This run uses the ASAP7 PDK with modified .lib files. The gates' delay, capacitance and power values were changed, so the results differ from those of the original ASAP7. The other PDK files (.lef, .gds, wire RC) are unchanged.

--- src/rtl/seq_divider_pkg.sv ---
// Shared types and constants for the sequential restoring divider.
package seq_divider_pkg;

  localparam int unsigned DefaultWidth = 8;

  typedef enum logic [1:0] {
    StIdle,
    StRun,
    StDone
  } state_e;

endpackage

--- src/rtl/seq_divider_if.sv ---
// Request/result bundle of the sequential divider; master drives operands, slave returns results.
interface seq_divider_if
  import seq_divider_pkg::*;
#(
  parameter int unsigned WIDTH = DefaultWidth
) ();

  logic             start;
  logic [WIDTH-1:0] dividend;
  logic [WIDTH-1:0] divisor;
  logic             busy;
  logic             done;
  logic [WIDTH-1:0] quotient;
  logic [WIDTH-1:0] remainder;
  logic             div_by_zero;

  modport master (
    output start, dividend, divisor,
    input  busy, done, quotient, remainder, div_by_zero
  );

  modport slave (
    input  start, dividend, divisor,
    output busy, done, quotient, remainder, div_by_zero
  );

endinterface

--- src/rtl/seq_divider_sub_stage.sv ---
// Combinational WIDTH+1-bit trial subtractor built as a ripple of full-subtractor cells.
module seq_divider_sub_stage
  import seq_divider_pkg::*;
#(
  parameter int unsigned WIDTH = DefaultWidth
) (
  input  logic [WIDTH:0] minuend,
  input  logic [WIDTH:0] subtrahend,
  output logic [WIDTH:0] difference,
  output logic           borrow_out
);

  always_comb begin
    logic b;
    b          = 1'b0;
    difference = '0;
    for (int unsigned i = 0; i <= WIDTH; i++) begin
      difference[i] = minuend[i] ^ subtrahend[i] ^ b;
      b = (~minuend[i] & subtrahend[i]) | (~(minuend[i] ^ subtrahend[i]) & b);
    end
    borrow_out = b;
  end

endmodule

--- src/rtl/seq_divider.sv ---
// Unsigned restoring divider, one quotient bit per cycle, MSB first.
// Define DIV_BY_ZERO_CHECK_EN to short-circuit a zero divisor straight to DONE.
module seq_divider
  import seq_divider_pkg::*;
#(
  parameter int unsigned WIDTH = DefaultWidth
) (
  input  logic          clk,
  input  logic          rst,
  seq_divider_if.slave  bus
);

  localparam int unsigned CntW = $clog2(WIDTH + 1);

  state_e           state_q, state_d;
  logic [WIDTH-1:0] quo_q, quo_d;
  logic [WIDTH-1:0] rem_q, rem_d;
  logic [WIDTH-1:0] dvs_q, dvs_d;
  logic [CntW-1:0]  cnt_q, cnt_d;
  logic             dbz_q, dbz_d;

  logic [WIDTH:0]   partial;
  logic [WIDTH:0]   diff;
  logic             borrow;
  logic             unused_diff_msb;

  // Quotient register doubles as the dividend shifter: its MSB feeds the partial remainder.
  assign partial = {rem_q, quo_q[WIDTH-1]};

  seq_divider_sub_stage #(
    .WIDTH (WIDTH)
  ) sub_stage (
    .minuend    (partial),
    .subtrahend ({1'b0, dvs_q}),
    .difference (diff),
    .borrow_out (borrow)
  );

  assign unused_diff_msb = diff[WIDTH];

  always_comb begin
    state_d = state_q;
    quo_d   = quo_q;
    rem_d   = rem_q;
    dvs_d   = dvs_q;
    cnt_d   = cnt_q;
    dbz_d   = dbz_q;
    unique case (state_q)
      StIdle, StDone: begin
        state_d = StIdle;
        if (bus.start) begin
          quo_d   = bus.dividend;
          rem_d   = '0;
          dvs_d   = bus.divisor;
          cnt_d   = '0;
          dbz_d   = 1'b0;
          state_d = StRun;
`ifdef DIV_BY_ZERO_CHECK_EN
          if (bus.divisor == '0) begin
            quo_d   = '1;
            rem_d   = bus.dividend;
            dbz_d   = 1'b1;
            state_d = StDone;
          end
`endif
        end
      end
      StRun: begin
        quo_d = {quo_q[WIDTH-2:0], ~borrow};
        rem_d = borrow ? partial[WIDTH-1:0] : diff[WIDTH-1:0];
        cnt_d = cnt_q + 1'b1;
        if (cnt_q == CntW'(WIDTH - 1)) begin
          state_d = StDone;
        end
      end
      default: state_d = StIdle;
    endcase
  end

  always_ff @(posedge clk or posedge rst) begin
    if (rst) begin
      state_q <= StIdle;
      quo_q   <= '0;
      rem_q   <= '0;
      dvs_q   <= '0;
      cnt_q   <= '0;
      dbz_q   <= 1'b0;
    end else begin
      state_q <= state_d;
      quo_q   <= quo_d;
      rem_q   <= rem_d;
      dvs_q   <= dvs_d;
      cnt_q   <= cnt_d;
      dbz_q   <= dbz_d;
    end
  end

  assign bus.busy      = (state_q == StRun);
  assign bus.done      = (state_q == StDone);
  assign bus.quotient  = quo_q;
  assign bus.remainder = rem_q;
`ifdef DIV_BY_ZERO_CHECK_EN
  assign bus.div_by_zero = dbz_q;
`else
  assign bus.div_by_zero = 1'b0;
`endif

endmodule

--- src/flat_wrapper.sv ---
// flat-port wrapper written by rule: the top's interface ports become plain ports
module seq_divider_flat import seq_divider_pkg::*;
#(
  parameter int unsigned WIDTH = DefaultWidth
)
  (clk, rst, bus_start, bus_dividend, bus_divisor, bus_busy, bus_done, bus_quotient, bus_remainder, bus_div_by_zero);
  seq_divider_if #(.WIDTH(WIDTH)) bus_i ();
  input  logic clk;
  input  logic rst;
  input wire logic [$bits(bus_i.start)-1:0] bus_start;
  input wire logic [$bits(bus_i.dividend)-1:0] bus_dividend;
  input wire logic [$bits(bus_i.divisor)-1:0] bus_divisor;
  output wire logic [$bits(bus_i.busy)-1:0] bus_busy;
  output wire logic [$bits(bus_i.done)-1:0] bus_done;
  output wire logic [$bits(bus_i.quotient)-1:0] bus_quotient;
  output wire logic [$bits(bus_i.remainder)-1:0] bus_remainder;
  output wire logic [$bits(bus_i.div_by_zero)-1:0] bus_div_by_zero;
  assign bus_i.start = bus_start;
  assign bus_i.dividend = bus_dividend;
  assign bus_i.divisor = bus_divisor;
  assign bus_busy = bus_i.busy;
  assign bus_done = bus_i.done;
  assign bus_quotient = bus_i.quotient;
  assign bus_remainder = bus_i.remainder;
  assign bus_div_by_zero = bus_i.div_by_zero;
  seq_divider #(.WIDTH(WIDTH)) u_core (.clk(clk), .rst(rst), .bus(bus_i));
endmodule
--- config.mk ---
export PLATFORM = asap7
export DESIGN_NAME = seq_divider_flat
export DESIGN_NICKNAME = d
export VERILOG_FILES = /design/src/rtl/seq_divider_pkg.sv /design/src/rtl/seq_divider_if.sv /design/src/rtl/seq_divider_sub_stage.sv /design/src/rtl/seq_divider.sv /design/src/flat_wrapper.sv
export SDC_FILE = /design/constraint.sdc
export NUM_CORES = 1
export LEC_CHECK = 0
export CORE_MARGIN = 1
export CORE_UTILIZATION = 65
export CORNER = WC
export CTS_CLUSTER_DIAMETER = 15
export DETAILED_ROUTE_END_ITERATION = 10
export DONT_BUFFER_PORTS = 1
export PLACE_DENSITY = 0.94
export SETUP_SLACK_MARGIN = 20.0
export SLEW_MARGIN = 20
export SYNTH_ARGS = -nofsm -noshare
export SYNTH_HDL_FRONTEND = slang
export SYNTH_HIERARCHICAL = 1
export SYNTH_MINIMUM_KEEP_SIZE = 0
export SYNTH_SLANG_ARGS = --single-unit
export TNS_END_PERCENT = 50
export WC_NLDM_LIB_FILES = /design/modified/asap7sc7p5t_AO_RVT_SS_nldm_211120.lib /design/modified/asap7sc7p5t_INVBUF_RVT_SS_nldm_220122.lib /design/modified/asap7sc7p5t_OA_RVT_SS_nldm_211120.lib /design/modified/asap7sc7p5t_SIMPLE_RVT_SS_nldm_211120.lib /design/modified/asap7sc7p5t_SEQ_RVT_SS_nldm_220123.lib
--- constraint.sdc ---
# times in ps, capacitances in fF
create_clock -name clk -period 970 [get_ports clk]
set_input_delay 97 -clock clk [delete_from_list [all_inputs] [get_ports clk]]
set_output_delay 97 -clock clk [all_outputs]
set_load 0.5 [all_outputs]
--- asap7_excerpts/config.mk ---
# Excerpt of asap7/config.mk
# A value set with ?= is a default, which the design's own settings replace.
export DONT_USE_CELLS          = *x1p*_ASAP7* *xp*_ASAP7*
export DONT_USE_CELLS          += SDF* ICG*
export IO_PLACER_H             ?= M4
export IO_PLACER_V             ?= M5
export MIN_ROUTING_LAYER       ?= M2
export MIN_CLK_ROUTING_LAYER   ?= M4
export MAX_ROUTING_LAYER       ?= M7
--- asap7_excerpts/tech.lef ---
# Excerpt of asap7/lef/asap7_tech_1x_201209.lef
LAYER M2
  TYPE ROUTING ;
  DIRECTION HORIZONTAL ;
  WIDTH 0.018 ;
  PITCH 0.045 0.036 ;
END M2
LAYER M3
  TYPE ROUTING ;
  DIRECTION VERTICAL ;
  PITCH 0.036 ;
  WIDTH 0.018 ;
END M3
LAYER M4
  TYPE ROUTING ;
  DIRECTION HORIZONTAL ;
  PITCH 0.048 ;
  WIDTH 0.024 ;
END M4
LAYER M5
  TYPE ROUTING ;
  DIRECTION VERTICAL ;
  PITCH 0.048 ;
  WIDTH 0.024 ;
END M5
LAYER M6
  TYPE ROUTING ;
  DIRECTION HORIZONTAL ;
  PITCH 0.064 ;
  WIDTH 0.032 ;
END M6
LAYER M7
  TYPE ROUTING ;
  DIRECTION VERTICAL ;
  PITCH 0.064 ;
  WIDTH 0.032 ;
  TYPE ROUTING ;
  DIRECTION VERTICAL ;
END M7
# Excerpt of asap7/lef/asap7sc7p5t_28_R_1x_220121a.lef
SITE asap7sc7p5t
  CLASS CORE ;
  SIZE 0.054 BY 0.270 ;
END asap7sc7p5t
--- asap7_excerpts/setRC.tcl ---
# Excerpt of asap7/setRC.tcl
# Resistance in kohm and capacitance in fF, per um of wire. Final timing uses extracted values instead.
set_layer_rc -layer M2 -resistance 4.62311E-02 -capacitance 1.84542E-01
set_layer_rc -layer M3 -resistance 3.63251E-02 -capacitance 1.53955E-01
set_layer_rc -layer M4 -resistance 2.03083E-02 -capacitance 1.89434E-01
set_layer_rc -layer M5 -resistance 1.93005E-02 -capacitance 1.71593E-01
set_layer_rc -layer M6 -resistance 1.18619E-02 -capacitance 1.76146E-01
set_layer_rc -layer M7 -resistance 1.25311E-02 -capacitance 1.47030E-01
set_wire_rc -signal -resistance 3.23151E-02 -capacitance 1.73323E-01
set_wire_rc -clock -resistance 5.13971E-02 -capacitance 1.44549E-01
--- asap7_excerpts/modified/cells.lib ---
/* Modified .lib (not the original ASAP7 values) */
/* An excerpt, not the whole library; the values are the modified ones that the flow read. Cells:
   for some kinds of gate, the type with the most instances after synthesis of run 1. Some cells of
   the worst setup path after layout of run 1 are included. Delay tables are given for some arcs of
   that path, cut to the rows and columns near its slews and loads. Where several tables fit an
   arc's edges, the slowest sets its delay; tables that set no delay on this path are left out.
   Further tables are examples, with their first few index points only. All files have the units and
   conditions of the first. Everything else is left out. */
/* /design/modified/asap7sc7p5t_AO_RVT_SS_nldm_211120.lib (modified) */
library (asap7sc7p5t_AO_RVT_SS_nldm_211120) {
  delay_model : table_lookup;
  capacitive_load_unit (1,ff);
  leakage_power_unit : "1pW";
  time_unit : "1ps";
  voltage_unit : "1V";
  nom_voltage : 0.63;
  lu_table_template (delay_template_7x7_x1) {
    variable_1 : input_net_transition;
    variable_2 : total_output_net_capacitance;
  }
  cell (AO21x1_ASAP7_75t_R) {
    area : 0.08748;
    leakage_power () {
      value : 1148.81;
    }
    pin (Y) {
      direction : output;
      function : "(A1 * A2) + (B)";
      max_capacitance : 46.08;
      timing () {
        related_pin : "A2";
        timing_sense : positive_unate;
        timing_type : combinational;
        cell_rise (delay_template_7x7_x1) {
          index_1 ("40, 80, 160");
          index_2 ("0.72, 1.44");
          values ( \
            "29.5805, 34.048", \
            "35.9675, 40.5196", \
            "45.1738, 49.8689" \
          );
        }
      }
    }
    pin (A1) {
      direction : input;
      capacitance : 0.45791;
    }
    pin (A2) {
      direction : input;
      capacitance : 0.470144;
    }
    pin (B) {
      direction : input;
      capacitance : 0.470935;
    }
  }
}
/* /design/modified/asap7sc7p5t_INVBUF_RVT_SS_nldm_220122.lib (modified) */
library (asap7sc7p5t_INVBUF_RVT_SS_nldm_211120) {
  lu_table_template (delay_template_7x7_x1) {
    variable_1 : input_net_transition;
    variable_2 : total_output_net_capacitance;
  }
  power_lut_template (power_template_7x7_x1) {
    variable_1 : input_transition_time;
    variable_2 : total_output_net_capacitance;
  }
  cell (BUFx2_ASAP7_75t_R) {
    area : 0.0729;
    leakage_power () {
      value : 1603.02;
    }
    pin (Y) {
      direction : output;
      function : "A";
      max_capacitance : 92.16;
      timing () {
        related_pin : "A";
        timing_sense : positive_unate;
        timing_type : combinational;
        cell_rise (delay_template_7x7_x1) {
          index_1 ("5, 10");
          index_2 ("1.44, 2.88");
          values ( \
            "21.2342, 25.8432", \
            "22.8847, 27.5143" \
          );
        }
      }
    }
    pin (A) {
      direction : input;
      capacitance : 0.52676;
    }
  }
  cell (INVx1_ASAP7_75t_R) {
    area : 0.04374;
    leakage_power () {
      value : 396.008;
    }
    pin (Y) {
      direction : output;
      function : "!A";
      max_capacitance : 46.08;
      timing () {
        related_pin : "A";
        timing_sense : negative_unate;
        timing_type : combinational;
        cell_rise (delay_template_7x7_x1) {
          index_1 ("10, 20, 40");
          index_2 ("2.88, 5.76");
          values ( \
            "14.1301, 24.2553", \
            "16.1236, 26.2369", \
            "20.2982, 30.4407" \
          );
        }
      }
      internal_power () {
        related_pin : "A";
        rise_power (power_template_7x7_x1) {
          index_1 ("5, 10");
          index_2 ("0.72, 1.44, 2.88");
          values ( \
            "0.0556095, 0.0564679, 0.0570782", \
            "0.0540198, 0.0552434, 0.0559628" \
          );
        }
      }
    }
    pin (A) {
      direction : input;
      capacitance : 0.572978;
    }
  }
}
/* /design/modified/asap7sc7p5t_OA_RVT_SS_nldm_211120.lib (modified) */
library (asap7sc7p5t_OA_RVT_SS_nldm_211120) {
  lu_table_template (delay_template_7x7_x1) {
    variable_1 : input_net_transition;
    variable_2 : total_output_net_capacitance;
  }
  cell (OA21x2_ASAP7_75t_R) {
    area : 0.10206;
    leakage_power () {
      value : 2320.98;
    }
    pin (Y) {
      direction : output;
      function : "(A1 * B) + (A2 * B)";
      max_capacitance : 92.16;
      timing () {
        related_pin : "A1";
        timing_sense : positive_unate;
        timing_type : combinational;
        cell_rise (delay_template_7x7_x1) {
          index_1 ("5, 10, 20");
          index_2 ("1.44, 2.88");
          values ( \
            "17.2125, 20.5197", \
            "18.0852, 21.397", \
            "20.053, 23.349" \
          );
        }
      }
    }
    pin (A1) {
      direction : input;
      capacitance : 0.528395;
    }
    pin (A2) {
      direction : input;
      capacitance : 0.559212;
    }
    pin (B) {
      direction : input;
      capacitance : 0.547556;
    }
  }
}
/* /design/modified/asap7sc7p5t_SIMPLE_RVT_SS_nldm_211120.lib (modified) */
library (asap7sc7p5t_SIMPLE_RVT_SS_nldm_211120) {
  lu_table_template (delay_template_7x7_x1) {
    variable_1 : input_net_transition;
    variable_2 : total_output_net_capacitance;
  }
  power_lut_template (power_template_7x7_x1) {
    variable_1 : input_transition_time;
    variable_2 : total_output_net_capacitance;
  }
  cell (AND2x2_ASAP7_75t_R) {
    area : 0.08748;
    leakage_power () {
      value : 1739.01;
    }
    pin (Y) {
      direction : output;
      function : "(A * B)";
      max_capacitance : 92.16;
    }
    pin (A) {
      direction : input;
      capacitance : 0.335622;
    }
    pin (B) {
      direction : input;
      capacitance : 0.367791;
    }
  }
  cell (AND2x4_ASAP7_75t_R) {
    area : 0.1458;
    pin (Y) {
      direction : output;
      function : "(A * B)";
      max_capacitance : 184.32;
      timing () {
        related_pin : "B";
        timing_sense : positive_unate;
        timing_type : combinational;
        cell_fall (delay_template_7x7_x1) {
          index_1 ("5, 10, 20");
          index_2 ("2.88, 5.76, 11.52");
          values ( \
            "24.8193, 28.9495, 36.1707", \
            "26.2261, 30.4458, 37.6142", \
            "29.5017, 33.7077, 40.8946" \
          );
        }
      }
    }
    pin (A) {
      direction : input;
      capacitance : 0.71461;
    }
    pin (B) {
      direction : input;
      capacitance : 0.686155;
    }
  }
  cell (FAx1_ASAP7_75t_R) {
    area : 0.20412;
    leakage_power () {
      value : 2040.59;
    }
    pin (CON) {
      direction : output;
      function : "(!A * !B) + (!A * !CI) + (!B * !CI)";
      max_capacitance : 46.08;
      timing () {
        related_pin : "CI";
        timing_sense : negative_unate;
        timing_type : combinational;
        when : "(!A * B)";
        cell_rise (delay_template_7x7_x1) {
          index_1 ("10, 20");
          index_2 ("0.72, 1.44");
          values ( \
            "17.8791, 23.6843", \
            "19.5279, 25.3373" \
          );
        }
      }
      internal_power () {
        related_pin : "CI";
        when : "(!A * B)";
        rise_power (power_template_7x7_x1) {
          index_1 ("5, 10");
          index_2 ("0.72, 1.44, 2.88");
          values ( \
            "0.144347, 0.144861, 0.145538", \
            "0.143467, 0.144355, 0.145201" \
          );
        }
      }
    }
    pin (SN) {
      direction : output;
      function : "(A * B * !CI) + (A * !B * CI) + (!A * B * CI) + (!A * !B * !CI)";
      max_capacitance : 46.08;
    }
    pin (A) {
      direction : input;
      capacitance : 1.68142;
    }
    pin (B) {
      direction : input;
      capacitance : 1.83977;
    }
    pin (CI) {
      direction : input;
      capacitance : 1.3961;
    }
  }
  cell (NAND2x1_ASAP7_75t_R) {
    area : 0.08748;
    leakage_power () {
      value : 662.935;
    }
    pin (Y) {
      direction : output;
      function : "(!A) + (!B)";
      max_capacitance : 46.08;
      timing () {
        related_pin : "A";
        timing_sense : negative_unate;
        timing_type : combinational;
        cell_rise (delay_template_7x7_x1) {
          index_1 ("5, 10, 20");
          index_2 ("0.72, 1.44");
          values ( \
            "8.30291, 10.9357", \
            "9.21492, 11.8703", \
            "11.1772, 13.8164" \
          );
        }
      }
    }
    pin (A) {
      direction : input;
      capacitance : 0.684425;
    }
    pin (B) {
      direction : input;
      capacitance : 0.684089;
    }
  }
  cell (NOR2x1_ASAP7_75t_R) {
    area : 0.08748;
    leakage_power () {
      value : 987.347;
    }
    pin (Y) {
      direction : output;
      function : "(!A * !B)";
      max_capacitance : 46.08;
      timing () {
        related_pin : "A";
        timing_sense : negative_unate;
        timing_type : combinational;
        cell_rise (delay_template_7x7_x1) {
          index_1 ("5, 10");
          index_2 ("0.72, 1.44, 2.88");
          values ( \
            "7.25124, 9.6693, 14.4526", \
            "8.09994, 10.5359, 15.3389" \
          );
        }
      }
    }
    pin (A) {
      direction : input;
      capacitance : 0.911999;
    }
    pin (B) {
      direction : input;
      capacitance : 0.926984;
    }
  }
  cell (OR2x2_ASAP7_75t_R) {
    area : 0.08748;
    leakage_power () {
      value : 1274.9;
    }
    pin (Y) {
      direction : output;
      function : "(A) + (B)";
      max_capacitance : 92.16;
      timing () {
        related_pin : "A";
        timing_sense : positive_unate;
        timing_type : combinational;
        cell_rise (delay_template_7x7_x1) {
          index_1 ("5, 10, 20");
          index_2 ("1.44, 2.88, 5.76");
          values ( \
            "23.3241, 28.0685, 36.6553", \
            "25.0078, 29.7477, 38.3616", \
            "28.1981, 32.9257, 41.5189" \
          );
        }
      }
    }
    pin (A) {
      direction : input;
      capacitance : 0.41627;
    }
    pin (B) {
      direction : input;
      capacitance : 0.428402;
    }
  }
  cell (TIEHIx1_ASAP7_75t_R) {
    area : 0.04374;
    leakage_power () {
      value : 0.970527;
    }
    pin (H) {
      direction : output;
      function : "1";
    }
  }
  cell (XOR2x1_ASAP7_75t_R) {
    area : 0.17496;
    leakage_power () {
      value : 1855.22;
    }
    pin (Y) {
      direction : output;
      function : "(A * !B) + (!A * B)";
      max_capacitance : 46.08;
      timing () {
        related_pin : "A";
        timing_sense : positive_unate;
        timing_type : combinational;
        when : "!B";
        cell_rise (delay_template_7x7_x1) {
          index_1 ("5, 10, 20");
          index_2 ("0.72, 1.44");
          values ( \
            "17.5883, 21.1525", \
            "18.8627, 22.4254", \
            "21.4143, 24.9347" \
          );
        }
      }
    }
    pin (A) {
      direction : input;
      capacitance : 1.40758;
    }
    pin (B) {
      direction : input;
      capacitance : 1.41527;
    }
  }
}
/* /design/modified/asap7sc7p5t_SEQ_RVT_SS_nldm_220123.lib (modified) */
library (asap7sc7p5t_SEQ_RVT_SS_nldm_220123) {
  lu_table_template (delay_template_7x7) {
    variable_1 : input_net_transition;
    variable_2 : total_output_net_capacitance;
  }
  power_lut_template (passive_power_template_7x1) {
    variable_1 : input_transition_time;
  }
  cell (DFFASRHQNx1_ASAP7_75t_R) {
    area : 0.37908;
    leakage_power () {
      value : 3603.95;
    }
    pin (QN) {
      direction : output;
      function : "IQN";
      max_capacitance : 46.08;
      timing () {
        related_pin : "CLK";
        timing_sense : non_unate;
        timing_type : rising_edge;
        cell_fall (delay_template_7x7) {
          index_1 ("10, 20, 40");
          index_2 ("0.72, 1.44, 2.88");
          values ( \
            "63.2766, 70.4947, 81.4275", \
            "66.1268, 73.3269, 84.2634", \
            "71.4439, 78.6432, 89.5872" \
          );
        }
      }
    }
    pin (CLK) {
      direction : input;
      capacitance : 0.368885;
      internal_power () {
        when : "(!D * !RESETN * !SETN * !QN)";
        rise_power (passive_power_template_7x1) {
          index_1 ("5, 10");
          values ( \
            "0.2059, 0.204375" \
          );
        }
      }
    }
    pin (D) {
      direction : input;
      capacitance : 0.448639;
    }
    pin (RESETN) {
      direction : input;
      capacitance : 0.598421;
    }
    pin (SETN) {
      direction : input;
      capacitance : 0.872448;
    }
    ff (IQN,IQNN) {
      clear : "!SETN";
      clocked_on : "CLK";
      next_state : "!D";
      preset : "!RESETN";
    }
  }
}
Results with the modified .lib:
# After elaboration in Yosys (flattened, before gate mapping)
# Index checks and enable logic that the tools add are counted.
# Widths: inputs -> output; s select.
# word_totals
out_inout_bits	19
reg_bits	30
in_bits	19
wordCells	81
# classes
n_addsub	1
mux	10
n_eq_ne	5
n_bitwise	55
n_reduce_logical	5
# ops
operator	n
$pmux 8 s2	2
$mux 8	3
$not 1->1	17
$and 1x1->1	16
$xor 1x1->1	15
$pmux 4 s2	1
$or 1x1->1	7
$add 4x1->4 const B	1
$eq 4x3->1 const B	1
$mux 4	1
$pmux 2 s2	1
$reduce_and 2->1	2
$eq 2x1->1 const B	1
$eq 2x2->1 const B	1
$logic_not 2->1	1
$mux 2	1
$ne 2x1->1 const B	1
$ne 2x2->1 const B	1
$reduce_bool 2->1	1
$reduce_or 2->1	1
$mux 1	1

# Logic depth before layout (Yosys ltp)
# Gate-level depths: netlist of run 1.
# logic_depth
ltp_word	19
depth_mapped	23
ltp_nobuf	22

# By module
# The synthesis of run 1 kept the hierarchy.
# modules_own_cells
mod	cells_each	instances	area_each_um2	seq_area_each_um2
seq_divider	159	1	22.147	11.372
seq_divider_sub_stage	27	1	2.697	0.000

# Worst setup path before layout of run 1
# No wires, ideal clock.
# synth_timing
path_type	reg2reg
startpoint	register u_core.quo_q[7], in the netlist u_core/bus.quotient[7]
endpoint	register u_core.rem_q[4], in the netlist u_core/bus.remainder[4]
stages_incl_launch_ff	24
arrival_time_ps	461.4
path_buffers	1
t_required_ps	961.8
setup_time_ps	8.2
path_slack_ps	500.4
cell_sequence	DFFASRHQNx1 -> INVx1 -> INVx1 -> AND2x4 -> FAx1 -> INVx1 -> FAx1 -> INVx1 -> FAx1 -> INVx1 -> FAx1 -> INVx1 -> FAx1 -> INVx1 -> FAx1 -> INVx1 -> FAx1 -> INVx1 -> FAx1 -> INVx1 -> AND2x2 -> AO21x1 -> AO32x1 -> BUFx2
# synth_between
elab_chain_len	19
word_cells_on_any_way	20
# synth_rtl
item	line	rtl
from (decl)	seq_divider.sv:16	logic [WIDTH-1:0] quo_q, quo_d;
from (signal assigned)	seq_divider.sv:90	quo_q <= quo_d;
$not 1->1	seq_divider_sub_stage.sv:19	b = (~minuend[i] & subtrahend[i]) | (~(minuend[i] ^ subtrahend[i]) & b);
$and 1x1->1 (2 in series)	seq_divider_sub_stage.sv:19	
$or 1x1->1	seq_divider_sub_stage.sv:19	
$and 1x1->1	seq_divider_sub_stage.sv:19	
$or 1x1->1	seq_divider_sub_stage.sv:19	
$and 1x1->1	seq_divider_sub_stage.sv:19	
$or 1x1->1	seq_divider_sub_stage.sv:19	
$and 1x1->1	seq_divider_sub_stage.sv:19	
[... 3 more ...]	-	
$and 1x1->1	seq_divider_sub_stage.sv:19	
$or 1x1->1	seq_divider_sub_stage.sv:19	
$and 1x1->1	seq_divider_sub_stage.sv:19	
$or 1x1->1	seq_divider_sub_stage.sv:19	
$and 1x1->1	seq_divider_sub_stage.sv:19	
named net u_core.borrow	seq_divider.sv:24	logic borrow;
$mux 8	seq_divider.sv:70	rem_d = borrow ? partial[WIDTH-1:0] : diff[WIDTH-1:0];
$pmux 8 s2	seq_divider.sv:48	unique case (state_q)
to (signal assigned)	seq_divider.sv:91	rem_q <= rem_d;
to (decl)	seq_divider.sv:17	logic [WIDTH-1:0] rem_q, rem_d;
# The timed path passes the listed nets, and every way through them passes these cells.
# A chain may end at the register's enable or synchronous reset.

# Final worst setup path of run 1
# layout_timing
startpoint	register u_core.quo_q[7], in the netlist u_core/bus.quotient[7]
endpoint	register u_core.rem_q[6], in the netlist u_core/bus.remainder[6]
# Same word-level chain as after synthesis.

# Use of the excerpt's cells after synthesis of run 1
# synth_cells_by_type
cell	n	area_um2
INVx1	47	2.056
DFFASRHQNx1	30	11.372
AO21x1	17	1.487
BUFx2	10	0.729
OA21x2	9	0.919
AND2x2	9	0.787
OR2x2	9	0.787
FAx1	8	1.633
NAND2x1	4	0.350
NOR2x1	4	0.350
AND2x4	2	0.292
XOR2x1	1	0.175
TIEHIx1	1	0.044
types not in the excerpt (13)	35	3.864
all cells	186	24.844

# Worst setup path after layout of run 1, arc by arc
# Extracted parasitics: loads include the wires, and delays are computed at the effective capacitance, not at the whole load.
# layout_launch
path_type	reg2reg
launch_clock_arrival_ps	62.1
# layout_arcs
cell	arc	edge_in_out	wire_delay_in_ps	input_transition_ps	fanout	load_cap_fF	arc_delay_ps
DFFASRHQNx1	CLK->QN	rise->fall	0.0	35.2	1	0.75	70.4
INVx1	A->Y	fall->rise	0.1	26.7	5	3.58	19.9
INVx1	A->Y	rise->fall	0.1	31.8	1	0.72	8.8
AND2x4	B->Y	fall->fall	0.1	8.6	1	1.42	23.7
FAx1	CI->CON	fall->rise	0.1	10.3	1	0.63	17.2
INVx1	A->Y	rise->fall	0.0	31.5	1	1.47	11.5
FAx1	CI->CON	fall->rise	0.1	12.4	1	0.74	18.4
INVx1	A->Y	rise->fall	0.1	33.0	1	1.45	11.7
FAx1	CI->CON	fall->rise	0.1	12.5	1	0.80	18.9
INVx1	A->Y	rise->fall	0.1	33.8	1	1.51	12.0
FAx1	CI->CON	fall->rise	0.1	12.9	1	0.64	17.7
INVx1	A->Y	rise->fall	0.0	31.6	1	1.47	11.5
FAx1	CI->CON	fall->rise	0.1	12.4	1	0.64	17.6
INVx1	A->Y	rise->fall	0.0	31.5	1	1.49	11.6
FAx1	CI->CON	fall->rise	0.1	12.5	1	0.92	19.9
INVx1	A->Y	rise->fall	0.1	35.6	1	1.50	12.3
FAx1	CI->CON	fall->rise	0.1	13.1	1	0.73	18.5
INVx1	A->Y	rise->fall	0.1	32.9	1	1.76	12.6
FAx1	CI->CON	fall->rise	0.2	14.3	1	0.76	18.9
INVx1	A->Y	rise->fall	0.1	33.3	10	6.08	24.4
INVx1	A->Y	fall->rise	0.1	37.7	8	4.92	26.6
AO21x1	A2->Y	rise->rise	0.9	43.5	1	0.45	28.4
AO32x1	A3->Y	rise->rise	0.0	12.1	1	0.54	28.5
# layout_path_end
arrival_time_ps	526.2
t_required_ps	1008.9
path_slack_ps	482.7

Results with the modified .lib:
==> impl_results.md, run 1 <==
- F_max: between 2000 and 2500 MHz
- Critical Path Stages: 22
- Min setup slack post-route: between 400 and 500 ps
- Die Wd: between 8 and 9 um
- Net count, final: 233
- Register area share after synthesis: approximately 46%
- Hold-fix buffers, CTS: 0
- Root Buffer: BUFx2
- Crit path DAT: roughly 530 ps
- Worst reg2reg setup slack: roughly 480 ps
- Height of the die: 8.18 um
- Initial core utilization: 67.9%
- Async set-reset flop share out of synthesis: between 90% and 100%
- Final setup fails: 0
- PwrDens: roughly 5300 nW/um^2
- Drt wl/cell: about 1.6 um
- GRT Util Overall: under 10%
- Hpwl dp: about 300 um
- Core ar.: 36.6 sq um
- Slowest-stage cell, CP: DFFASRHQNx1
- GRT overflow: 0
- Worst reg2reg path depth: 22
- CTS tree: built
- Pre-Repair DR Iteration Count: 3
- Outcome: finished clean
- Crit-path max cell delay: 70 ps
- WS Path Type: flop to flop
- Row cnt: 22
- I/O Pins: 38
- Worst Hold Class: input pin to flop
- Post-CTS setup buffers: 0
- Top cell by count, worst path: INVx1
- Synth unique cells: 26
- Leakage: 164 nW
- Setup slack at placement: 488 ps
- Max Cap Violations: 0
- Remaining design rule violation count: 0
- Cts bufs inserted: 5
- Ant diodes: 0
- Hold Crit Depth: 1
- CP cell instances: INVx1, INVx1, AND2x4, FAx1, INVx1, FAx1, INVx1, FAx1, INVx1, FAx1, INVx1, FAx1, INVx1, FAx1, INVx1, FAx1, INVx1, FAx1, INVx1, INVx1, AO21x1, AO32x1
- CP Data Required Time: ~1000 ps
- H-tree depth: 2
- Routed Wire Length: 402 um
- Fill cells: around 180
- Pin count of the biggest net entering global routing: 31
- Clock Latency Late Sink: 62 ps
- Fin crit share: between 50% and 60%
- WHS: between 40 and 50 ps
- Vias in the first global route: 1503
- First-pass GRT wire length: 673 um
- Clock Path Buffers: 2
- Slew @ Worst Pin: 183 ps
- Post-DR vias/cell: 6.30
- Total number of vias: between 1.5k and 2k
- Worst rel slew slack: approximately 43%
- Layout area overhead: 7.28%
- R2R Path End: u_core/bus.remainder[6]
- Syn Inst Count: ~190
- Max Clock Skew: ~5.4 ps
- Max VDD drop: between 1.5 and 2 mV
- Post_cts resized: 0
- Syn_area_per_cell: around 0.13 sq um
- CTS Sinks: 30
- RSZ-0062 raised after global routing: false
- Slew Limit Fails: 0
- Top Family by Delay on Critical Path: buffers and inverters
- Setup_tns: 0 ps
- Die area: roughly 67 sq um
- Startpoint Class: flop
- Placed Cells: 243
- Synth Register Bits: 30
- Endpoint class of the critical path: flop
- CP bufs+invs: 11
- PortBufs: 0
- Starting DRC count in detailed routing: 53
- Worst-path maximum fanout: 10
- Share of cells above drive strength 1: between 10% and 20%
- End of the critical path: u_core/bus.remainder[6]
- Reg clk slew, reported paths: around 35 ps
- Crit. Startpoint: u_core/bus.quotient[7]
- Final Hold Viols: 0
- Seq. cell area: between 10 and 15 sq um
- Cell Area, Synth: around 25 sq um
- Placer Congestion: ~0.48
- Final Non-Filler Cells: between 200 and 300
- R2r startpoint: u_core/bus.quotient[7]
- YS warnings: 34
- Final Util: around 73%
- Area of the multi-input gates: about 10 sq um
- Synth Flop Type: DFFASRHQNx1
- Minimum clock period: between 400 and 500 ps
- ANT nets after route: 0
==> registers in the layout, summed over array words and instances, names as in the netlist <==
name                  flops
u_core/dvs_q              8
u_core/state_q            2
u_core/cnt_q              4
u_core/bus.remainder      8
u_core/bus.quotient       8
==> synth_stat cells, types with 3 or more instances <==
library cell  instances  area [sq um]
INVx1                47          2.06
AND2x2                9         0.787
NOR2x1                4         0.350
BUFx2                10         0.729
AND3x1                3         0.262
FAx1                  8          1.63
AO32x1               13          1.52
OA21x2                9         0.919
DFFASRHQNx1          30          11.4
AO21x1               17          1.49
NAND2x1               4         0.350
OR2x2                 9         0.787
BUFx3                 5         0.437
==> logic make-up (layout without fill, tap and decap cells) <==
kind of cell	Yosys count	in the layout	share of synthesized area, %
other cells	2	32	0.352
flops	30	30	45.8
simple gates	33	33	12.3
fa+ha+maj	8	8	6.57
buf+inv	65	56	14.4
xor+xnor	1	1	0.704
compound gates	47	47	19.9
==> stage by stage <==
| step | power (mW) | area, sq um |
|---|---|---|
| after floorplan | 0.129 | 26.2 |
| after global placement | 0.124 | 26.0 |
| after detailed placement | 0.126 | 26.0 |
| after CTS | 0.141 | 26.7 |
| after global routing | 0.148 | 26.7 |
| final | 0.141 | 26.7 |
==> worst min path at each step <==
stage	from	to	slack [ps]
floorplan	u_core/bus.quotient[4]	u_core/bus.quotient[5]	60
global placement	u_core/bus.quotient[4]	u_core/bus.quotient[5]	62
detailed placement	u_core/bus.quotient[4]	u_core/bus.quotient[5]	62
CTS	bus_dividend[0]	u_core/bus.quotient[0]	44
global route	bus_dividend[0]	u_core/bus.quotient[0]	40
finish	bus_dividend[0]	u_core/bus.quotient[0]	45
==> metal layers <==
| metal | GRT usage [%] | vias to the layer above | wire length [um] |
|---|---|---|---|
| M7 | 0 | - | 0 |
| M6 | 0 | 0 | 0 |
| M5 | 3.31 | 0 | 27 |
| M4 | 4.02 | 27 | 55 |
| M3 | 15.4 | 134 | 190 |
| M2 | 16.9 | 857 | 129 |
| M1 | - | 564 | - |
==> report_power, final <==
part	leakage [nW]	internal [mW]	total, mW	switching, mW
sequential	64.1	0.0463	0.0525	0.00620
combinational	92.2	0.0314	0.0730	0.0415
clock	8.01	0.00694	0.0156	0.00862
total	164	0.0846	0.141	0.0563
==> placed cells by master, fill, tap and decap left out <==
cell type,netlist,routed
OR3x1,1,1
NOR2x1,4,4
AND2x4,2,2
FAx1,8,8
OA211x2,2,2
NAND2x1,4,4
AND3x1,3,3
NAND2x2,1,1
INVx2,1,2
OR2x2,9,9
AO221x1,2,2
OAI21x1,1,1
XOR2x1,1,1
AND2x2,9,9
OA21x2,9,9
TIEHIx1,1,30
TIELOx1,1,2
BUFx2,10,6
AO32x1,13,13
DFFASRHQNx1,30,30
AOI21x1,2,2
INVx1,47,47
AO21x1,17,17
OAI22x1,1,1
BUFx8,0,1
==> cell type report <==
class / instances / share of cell area (%)
tap: 44 / 4.81
clock inverter: 1 / 0.219
multi-input combinational: 89 / 36.8
tie: 32 / 5.25
inverter: 48 / 7.93
clock buffer: 7 / 2.30
sequential: 30 / 42.7
==> worst register-to-register path: cells and delay by family (launching register included) <==
family	cells	stage delay (ps)
compound gates	2	58
fa+ha+maj	8	148
buf+inv	11	164
flops	1	70
simple gates	1	24
Note: power is estimated with default switching activity, not from simulation.
==> inputs of run 2 (changes only) <==
- CORE_UTILIZATION: 65 -> 62
- PLACE_DENSITY: 0.94 -> 0.9
- clock period: 970 -> 490 ps (I/O delays scaled with it)
Results with the modified .lib:
==> impl_results.md, run 2 (synthesized netlist as in run 1, its figures left out) <==
- Root Buffer: BUFx2
- Top cell by count, worst path: INVx1
- CTS Sinks: 30 (unchanged)
- Clock Latency Late Sink: 62 ps (about the same)
- Pre-Repair DR Iteration Count: 4 (+1)
- Fin crit share: 93.3% (+43 points)
- Ant diodes: 0 (unchanged)
- Startpoint Class: flop
- R2R Path End: u_core/bus.remainder[1]
- Crit path DAT: 514 ps (-13 ps)
- First-pass GRT wire length: 703 um (+4.5%)
- Max VDD drop: 2.96 mV (+78%)
- PortBufs: 0 (unchanged)
- Layout area overhead: 10.8%
- WS Path Type: flop to flop
- Total number of vias: 1621 (+2.5%)
- PwrDens: 10100 nW/um^2 (+91%)
- Die area: 69.4 sq um (+3.7%)
- Starting DRC count in detailed routing: 33 (-38%)
- Hold Crit Depth: 2 (+1)
- Reg clk slew, reported paths: 31 ps (-4 ps)
- Worst reg2reg setup slack: 33 ps (-450 ps)
- Area of the multi-input gates: 9.81 sq um (unchanged)
- Remaining design rule violation count: 0 (unchanged)
- Final setup fails: 0 (unchanged)
- Seq. cell area: 11.4 sq um (unchanged)
- Endpoint class of the critical path: flop
- Worst Hold Class: input pin to flop
- Crit-path max cell delay: 68 ps (-3 ps)
- Max Cap Violations: 0 (unchanged)
- Routed Wire Length: 429 um (+6.7%)
- F_max: 2190 MHz (+6.6%)
- ANT nets after route: 0 (unchanged)
- Placer Congestion: 0.479 (-0.29%)
- Net count, final: 246 (+5.6%)
- Initial core utilization: 63.9% (-4.1 points)
- Commonest non-fill, non-tap cell in the layout: INVx1
- Hold_sp: bus_dividend[2]
- CP cell instances: INVx1, INVx1, AND2x4, FAx1, INVx1, FAx1, INVx1, FAx1, INVx1, FAx1, INVx1, FAx1, INVx1, FAx1, INVx1, FAx1, INVx1, FAx1, INVx2, AND2x2, AO21x1, AO32x1
- Setup_tns: 0 ps (unchanged)
- R2r startpoint: u_core/bus.quotient[7]
- I/O Pins: 38 (unchanged)
- Worst rel slew slack: 42.8% (-0.12 points)
- Drt wl/cell: 1.62 um (+1.1%)
- Share of cells above drive strength 1: 25.1% (+5.3 points)
- Max Clock Skew: 4.46 ps (-0.966 ps)
- Height of the die: 8.33 um (+1.8%)
- H-tree depth: 2 (unchanged)
- Pin count of the biggest net entering global routing: 31 (unchanged)
- Most frequent cells in the layout: INVx1 (45), DFFASRHQNx1 (30), TIEHIx1 (30)
- Outcome: finished clean
- Die Wd: 8.33 um (+1.8%)
- Cts bufs inserted: 5 (unchanged)
- Post-DR vias/cell: 6.12 (-2.9%)
- Slew @ Worst Pin: 183 ps (+0.377 ps)
- Setup slack at placement: 24.7 ps (-463 ps)
- Row cnt: 23 (+4.5%)
- Worst-path maximum fanout: 10 (unchanged)
- Worst reg2reg path depth: 22 (unchanged)
- Hpwl dp: 308 um (+4.1%)
- CTS tree: built
- Core ar.: 38.9 sq um (+6.4%)
- GRT overflow: 0 (unchanged)
- Slew Limit Fails: 0 (unchanged)
- Vias in the first global route: 1608 (+7.0%)
- Clock Path Buffers: 2 (unchanged)
- Leakage: 173 nW (+5.3%)
- Worst Hold End: u_core/bus.quotient[2]
- Minimum clock period: 457 ps (-30.2 ps)
- Fill cells: 197 (+13%)
- GRT Util Overall: 8.30% (+0.32 points)
- Min setup slack post-route: 32.8 ps (-450 ps)
- Slowest-stage cell, CP: DFFASRHQNx1
- Final Hold Viols: 0 (unchanged)
- CP Data Required Time: 546 ps (-462 ps)
- RSZ-0062 raised after global routing: true
## run 2: critical path, delay by kind of cell (launching register included)
family / cells / cell delay (ps)
fa+ha+maj: 8 / 147
buf+inv: 10 / 117
flops: 1 / 68
compound gates: 2 / 65
simple gates: 2 / 52
## run 2: layout make-up
class,count,area share (%)
Clock buffer,7,1.85
Inverter,48,7.79
Multi-Input combinational cell,89,35.6
Sequential cell,30,41.3
Tap cell,46,4.87
Tie cell,32,5.08
Timing Repair Buffer,13,3.44
## run 2: repair_timing
item,in CTS,in global routing
endpoints found under the hold margin,3,8
setup buffers,0,1
setup endpoints to repair,3,8
hold buffers,3,8
resized for setup,2,0
## run 2: power by group
part / total, mW / leakage (nW) / switching, mW / internal (mW)
logic: 0.149 / 103 / 0.0844 / 0.0645
registers: 0.104 / 64.1 / 0.0120 / 0.0917
clock network: 0.0261 / 5.61 / 0.0160 / 0.0101
total: 0.279 / 173 / 0.112 / 0.166
## run 2: worst max-delay path by stage
| stage | slack [ps] | to | startpoint | depth (start not counted) |
|---|---|---|---|---|
| after global placement | 33 | u_core/bus.remainder[6] | u_core/bus.quotient[7] | 22 |
| final | 33 | u_core/bus.remainder[1] | u_core/bus.quotient[7] | 22 |
| after global routing | 10 | u_core/bus.remainder[5] | u_core/bus.quotient[7] | 22 |
| after detailed placement | 25 | u_core/bus.remainder[6] | u_core/bus.quotient[7] | 22 |
| after floorplan | 20 | u_core/bus.remainder[4] | u_core/bus.quotient[7] | 23 |
| after CTS | 26 | u_core/bus.remainder[5] | u_core/bus.quotient[7] | 22 |
## run 2: through the flow
| stage | utilization, % | power [mW] | instances | area [sq um] | hold slack [ps] |
|---|---|---|---|---|---|
| global route | 70.8 | 0.292 | 265 | 27.5 | 5.23 |
| CTS | 69.1 | 0.278 | 256 | 26.9 | 3.17 |
| detailed placement | 67.1 | 0.252 | 246 | 26.1 | 62.6 |
| floorplan | - | 0.255 | 216 | 26.2 | 60.0 |
| global placement | 67.1 | 0.248 | 246 | 26.1 | 63.0 |
| finish | 70.8 | 0.279 | 265 | 27.5 | 9.21 |
## run 2: routing by layer
layer	routed length [um]	part of all wire (%)	track usage, %	vias to the layer above
M5	26	6.1	3.81	0
M2	125	29	15.1	880
M4	57	13	3.87	27
M1	-	-	-	588
M3	220	51	18.0	126
M7	0	0	0	-
M6	0	0	0	0
==> inputs of run 3 (changes only) <==
- CORE_UTILIZATION: 62 -> 64
- CTS_BUF_LIST: not set -> BUFx4_ASAP7_75t_R BUFx8_ASAP7_75t_R
- PLACE_DENSITY: 0.9 -> 0.92
Results with the modified .lib:
==> impl_results.md, run 3 (synthesized netlist as in run 1, its figures left out) <==
- I/O Pins: 38 (unchanged)
- Setup_tns: 0 ps (unchanged)
- PwrDens: 10700 nW/um^2 (+5.2%)
- CTS Sinks: 30 (unchanged)
- Worst rel slew slack: 38.4% (-4.4 points)
- Commonest non-fill, non-tap cell in the layout: INVx1
- Hpwl dp: 321 um (+4.2%)
- H-tree depth: 2 (unchanged)
- Outcome: finished clean
- Slew @ Worst Pin: 197 ps (+13.9 ps)
- First-pass GRT wire length: 714 um (+1.6%)
- Internal power: 174 uW (+4.6%)
- Clock Path Buffers: 2 (unchanged)
- Drt wl/cell: 1.74 um (+7.3%)
- Setup slack at placement: 29.0 ps (+4.26 ps)
- Pin count of the biggest net entering global routing: 31 (unchanged)
- Worst reg2reg path depth: 22 (unchanged)
- Die Wd: 8.23 um (-1.2%)
- Final Hold Viols: 0 (unchanged)
- CP Data Required Time: 549 ps (+3 ps)
- Seq pwr share: 36.2% (-1.0 points)
- GRT Util Overall: 8.49% (+0.19 points)
- Gate power share: 51.9% (-1.6 points)
- GRT overflow: 0 (unchanged)
- Clock Latency Late Sink: 65 ps (+3 ps)
- P_sw: 115 uW (+2.0%)
- Placed Cells: 244 (-0.81%)
- Most frequent cells in the layout: INVx1 (45), DFFASRHQNx1 (30), TIEHIx1 (30)
- Final Non-Filler Cells: 255 (-3.8%)
- Area after DPL: 26.1 sq um (-0.22%)
- Share of cells above drive strength 1: 22.3% (-2.8 points)
- Height of the die: 8.23 um (-1.2%)
- Area of the multi-input gates: 9.81 sq um (unchanged)
- Die area: 67.7 sq um (-2.4%)
- Max Clock Skew: 3.00 ps (-1.46 ps)
- RSZ-0062 raised after global routing: true
- WS Path Type: flop to flop
- Max Cap Violations: 0 (unchanged)
- Routed Wire Length: 443 um (+3.3%)
- Final Instance Area: 27.1 sq um (-1.6%)
- F_max: 2180 MHz (-0.24%)
- Final Util: 74.1% (+3.3 points)
- Hold Crit Depth: 2 (unchanged)
- Layout area overhead: 9.04%
- Core ar.: 36.6 sq um (-6.0%)
- Post-DR vias/cell: 6.33 (+3.5%)
- Vias in the first global route: 1551 (-3.5%)
- Pre-Repair DR Iteration Count: 2 (-2)
- Worst Hold Class: input pin to flop
- Total number of vias: 1614 (-0.43%)
- Net count, final: 238 (-3.3%)
- Worst-path maximum fanout: 10 (unchanged)
- Ant diodes: 0 (unchanged)
- Startpoint Class: flop
- R2r startpoint: u_core/bus.quotient[7]
- Placer Congestion: 0.474 (-1.1%)
- Row cnt: 22 (-4.3%)
- Cts bufs inserted: 5 (unchanged)
- Remaining design rule violation count: 0 (unchanged)
- Initial core utilization: 67.9% (+4.1 points)
- ANT nets after route: 0 (unchanged)
- Starting DRC count in detailed routing: 75 (+130%)
- Hold_sp: bus_divisor[6]
- CTS tree: built
- Reg clk slew, reported paths: 24 ps (-8 ps)
- Min setup slack post-route: 31.7 ps (-1.08 ps)
- Sw Ratio: 39.7% (-0.59 points)
- R2R Path End: u_core/bus.remainder[5]
- Max VDD drop: 3.19 mV (+7.7%)
- Minimum clock period: 458 ps (+1.08 ps)
- Crit path DAT: 517 ps (+4 ps)
- PortBufs: 0 (unchanged)
- Root Buffer: BUFx4
- Slew Limit Fails: 0 (unchanged)
- Worst reg2reg setup slack: 32 ps (about the same)
- Leakage: 171 nW (-1.3%)
- Fin crit share: 93.5% (+0.22 points)
- Worst Hold End: u_core/dvs_q[6]
- Clock power frac: 11.9% (+2.5 points)
- Endpoint class of the critical path: flop
- Fill cells: 183 (-7.1%)
- Seq. cell area: 11.4 sq um (unchanged)
- Final setup fails: 0 (unchanged)
-- run 3: cell count changes in the layout (fill, tap and decap cells not counted), sizes merged --
cell	delta
BUF	-8
-- run 3: layout make-up --
cell class                      count  area share, %
Clock buffer                        7           2.64
Inverter                           48           7.91
Multi-Input combinational cell     89           36.2
Sequential cell                    30           42.0
Tap cell                           44           4.74
Tie cell                           32           5.17
Timing Repair Buffer                5           1.35
-- run 3: per-stage QoR --
step           total power, mW  hold slack [ps]
3_5_place_dp             0.253             64.0
5_1_grt                  0.301            0.861
2_1_floorplan            0.255             60.0
3_3_place_gp             0.247             64.8
4_1_cts                  0.287             4.90
6_report                 0.289             4.83
-- run 3: metal layers --
metal | wire length, um | GRT usage (%) | vias up
M2 | 137 | 17.1 | 876
M3 | 225 | 17.1 | 140
M6 | 0 | 0 | 0
M5 | 23 | 3.41 | 0
M7 | 0 | 0 | -
M4 | 55 | 4.30 | 25
M1 | - | - | 573
-- run 3: worst max-delay path by stage --
stage / from / to / slack (ps) / cells after the start
CTS: u_core/bus.quotient[7] / u_core/bus.remainder[5] / 26 / 22
detailed placement: u_core/bus.quotient[7] / u_core/bus.remainder[5] / 29 / 22
floorplan: u_core/bus.quotient[7] / u_core/bus.remainder[4] / 20 / 23
global placement: u_core/bus.quotient[7] / u_core/bus.remainder[6] / 39 / 22
global route: u_core/bus.quotient[7] / u_core/bus.remainder[5] / 16 / 22
finish: u_core/bus.quotient[7] / u_core/bus.remainder[5] / 32 / 22
-- run 3: power by group through the flow --
stage,clock (mW),combinational [mW],sequential [mW]
2_1_floorplan,0,0.152,0.103
3_3_place_gp,0,0.142,0.105
3_5_place_dp,0,0.147,0.106
4_1_cts,0.0343,0.148,0.105
5_1_grt,0.0364,0.158,0.106
6_report,0.0345,0.150,0.105
-- run 3: timing repair --
| item | in CTS | in global routing |
|---|---|---|
| setup buffers | 0 | 1 |
| setup endpoints to repair | 0 | 8 |
| hold buffers | 3 | 0 |
| hold endpoints to repair | 3 | 0 |
| resized for setup | 0 | 2 |
-- run 3: critical path: stages (launching register included) --
cell and delay [ps]:
DFFASRHQNx1 67, INVx1 11, INVx1 6, AND2x4 23, FAx1 17, INVx1 11
FAx1 18, INVx1 12, FAx1 17, INVx1 12, FAx1 18, INVx1 12
FAx1 18, INVx1 12, FAx1 19, INVx1 13, FAx1 19, INVx1 12
FAx1 22, INVx2 17, AND2x2 29, AO21x1 28, AO32x1 40
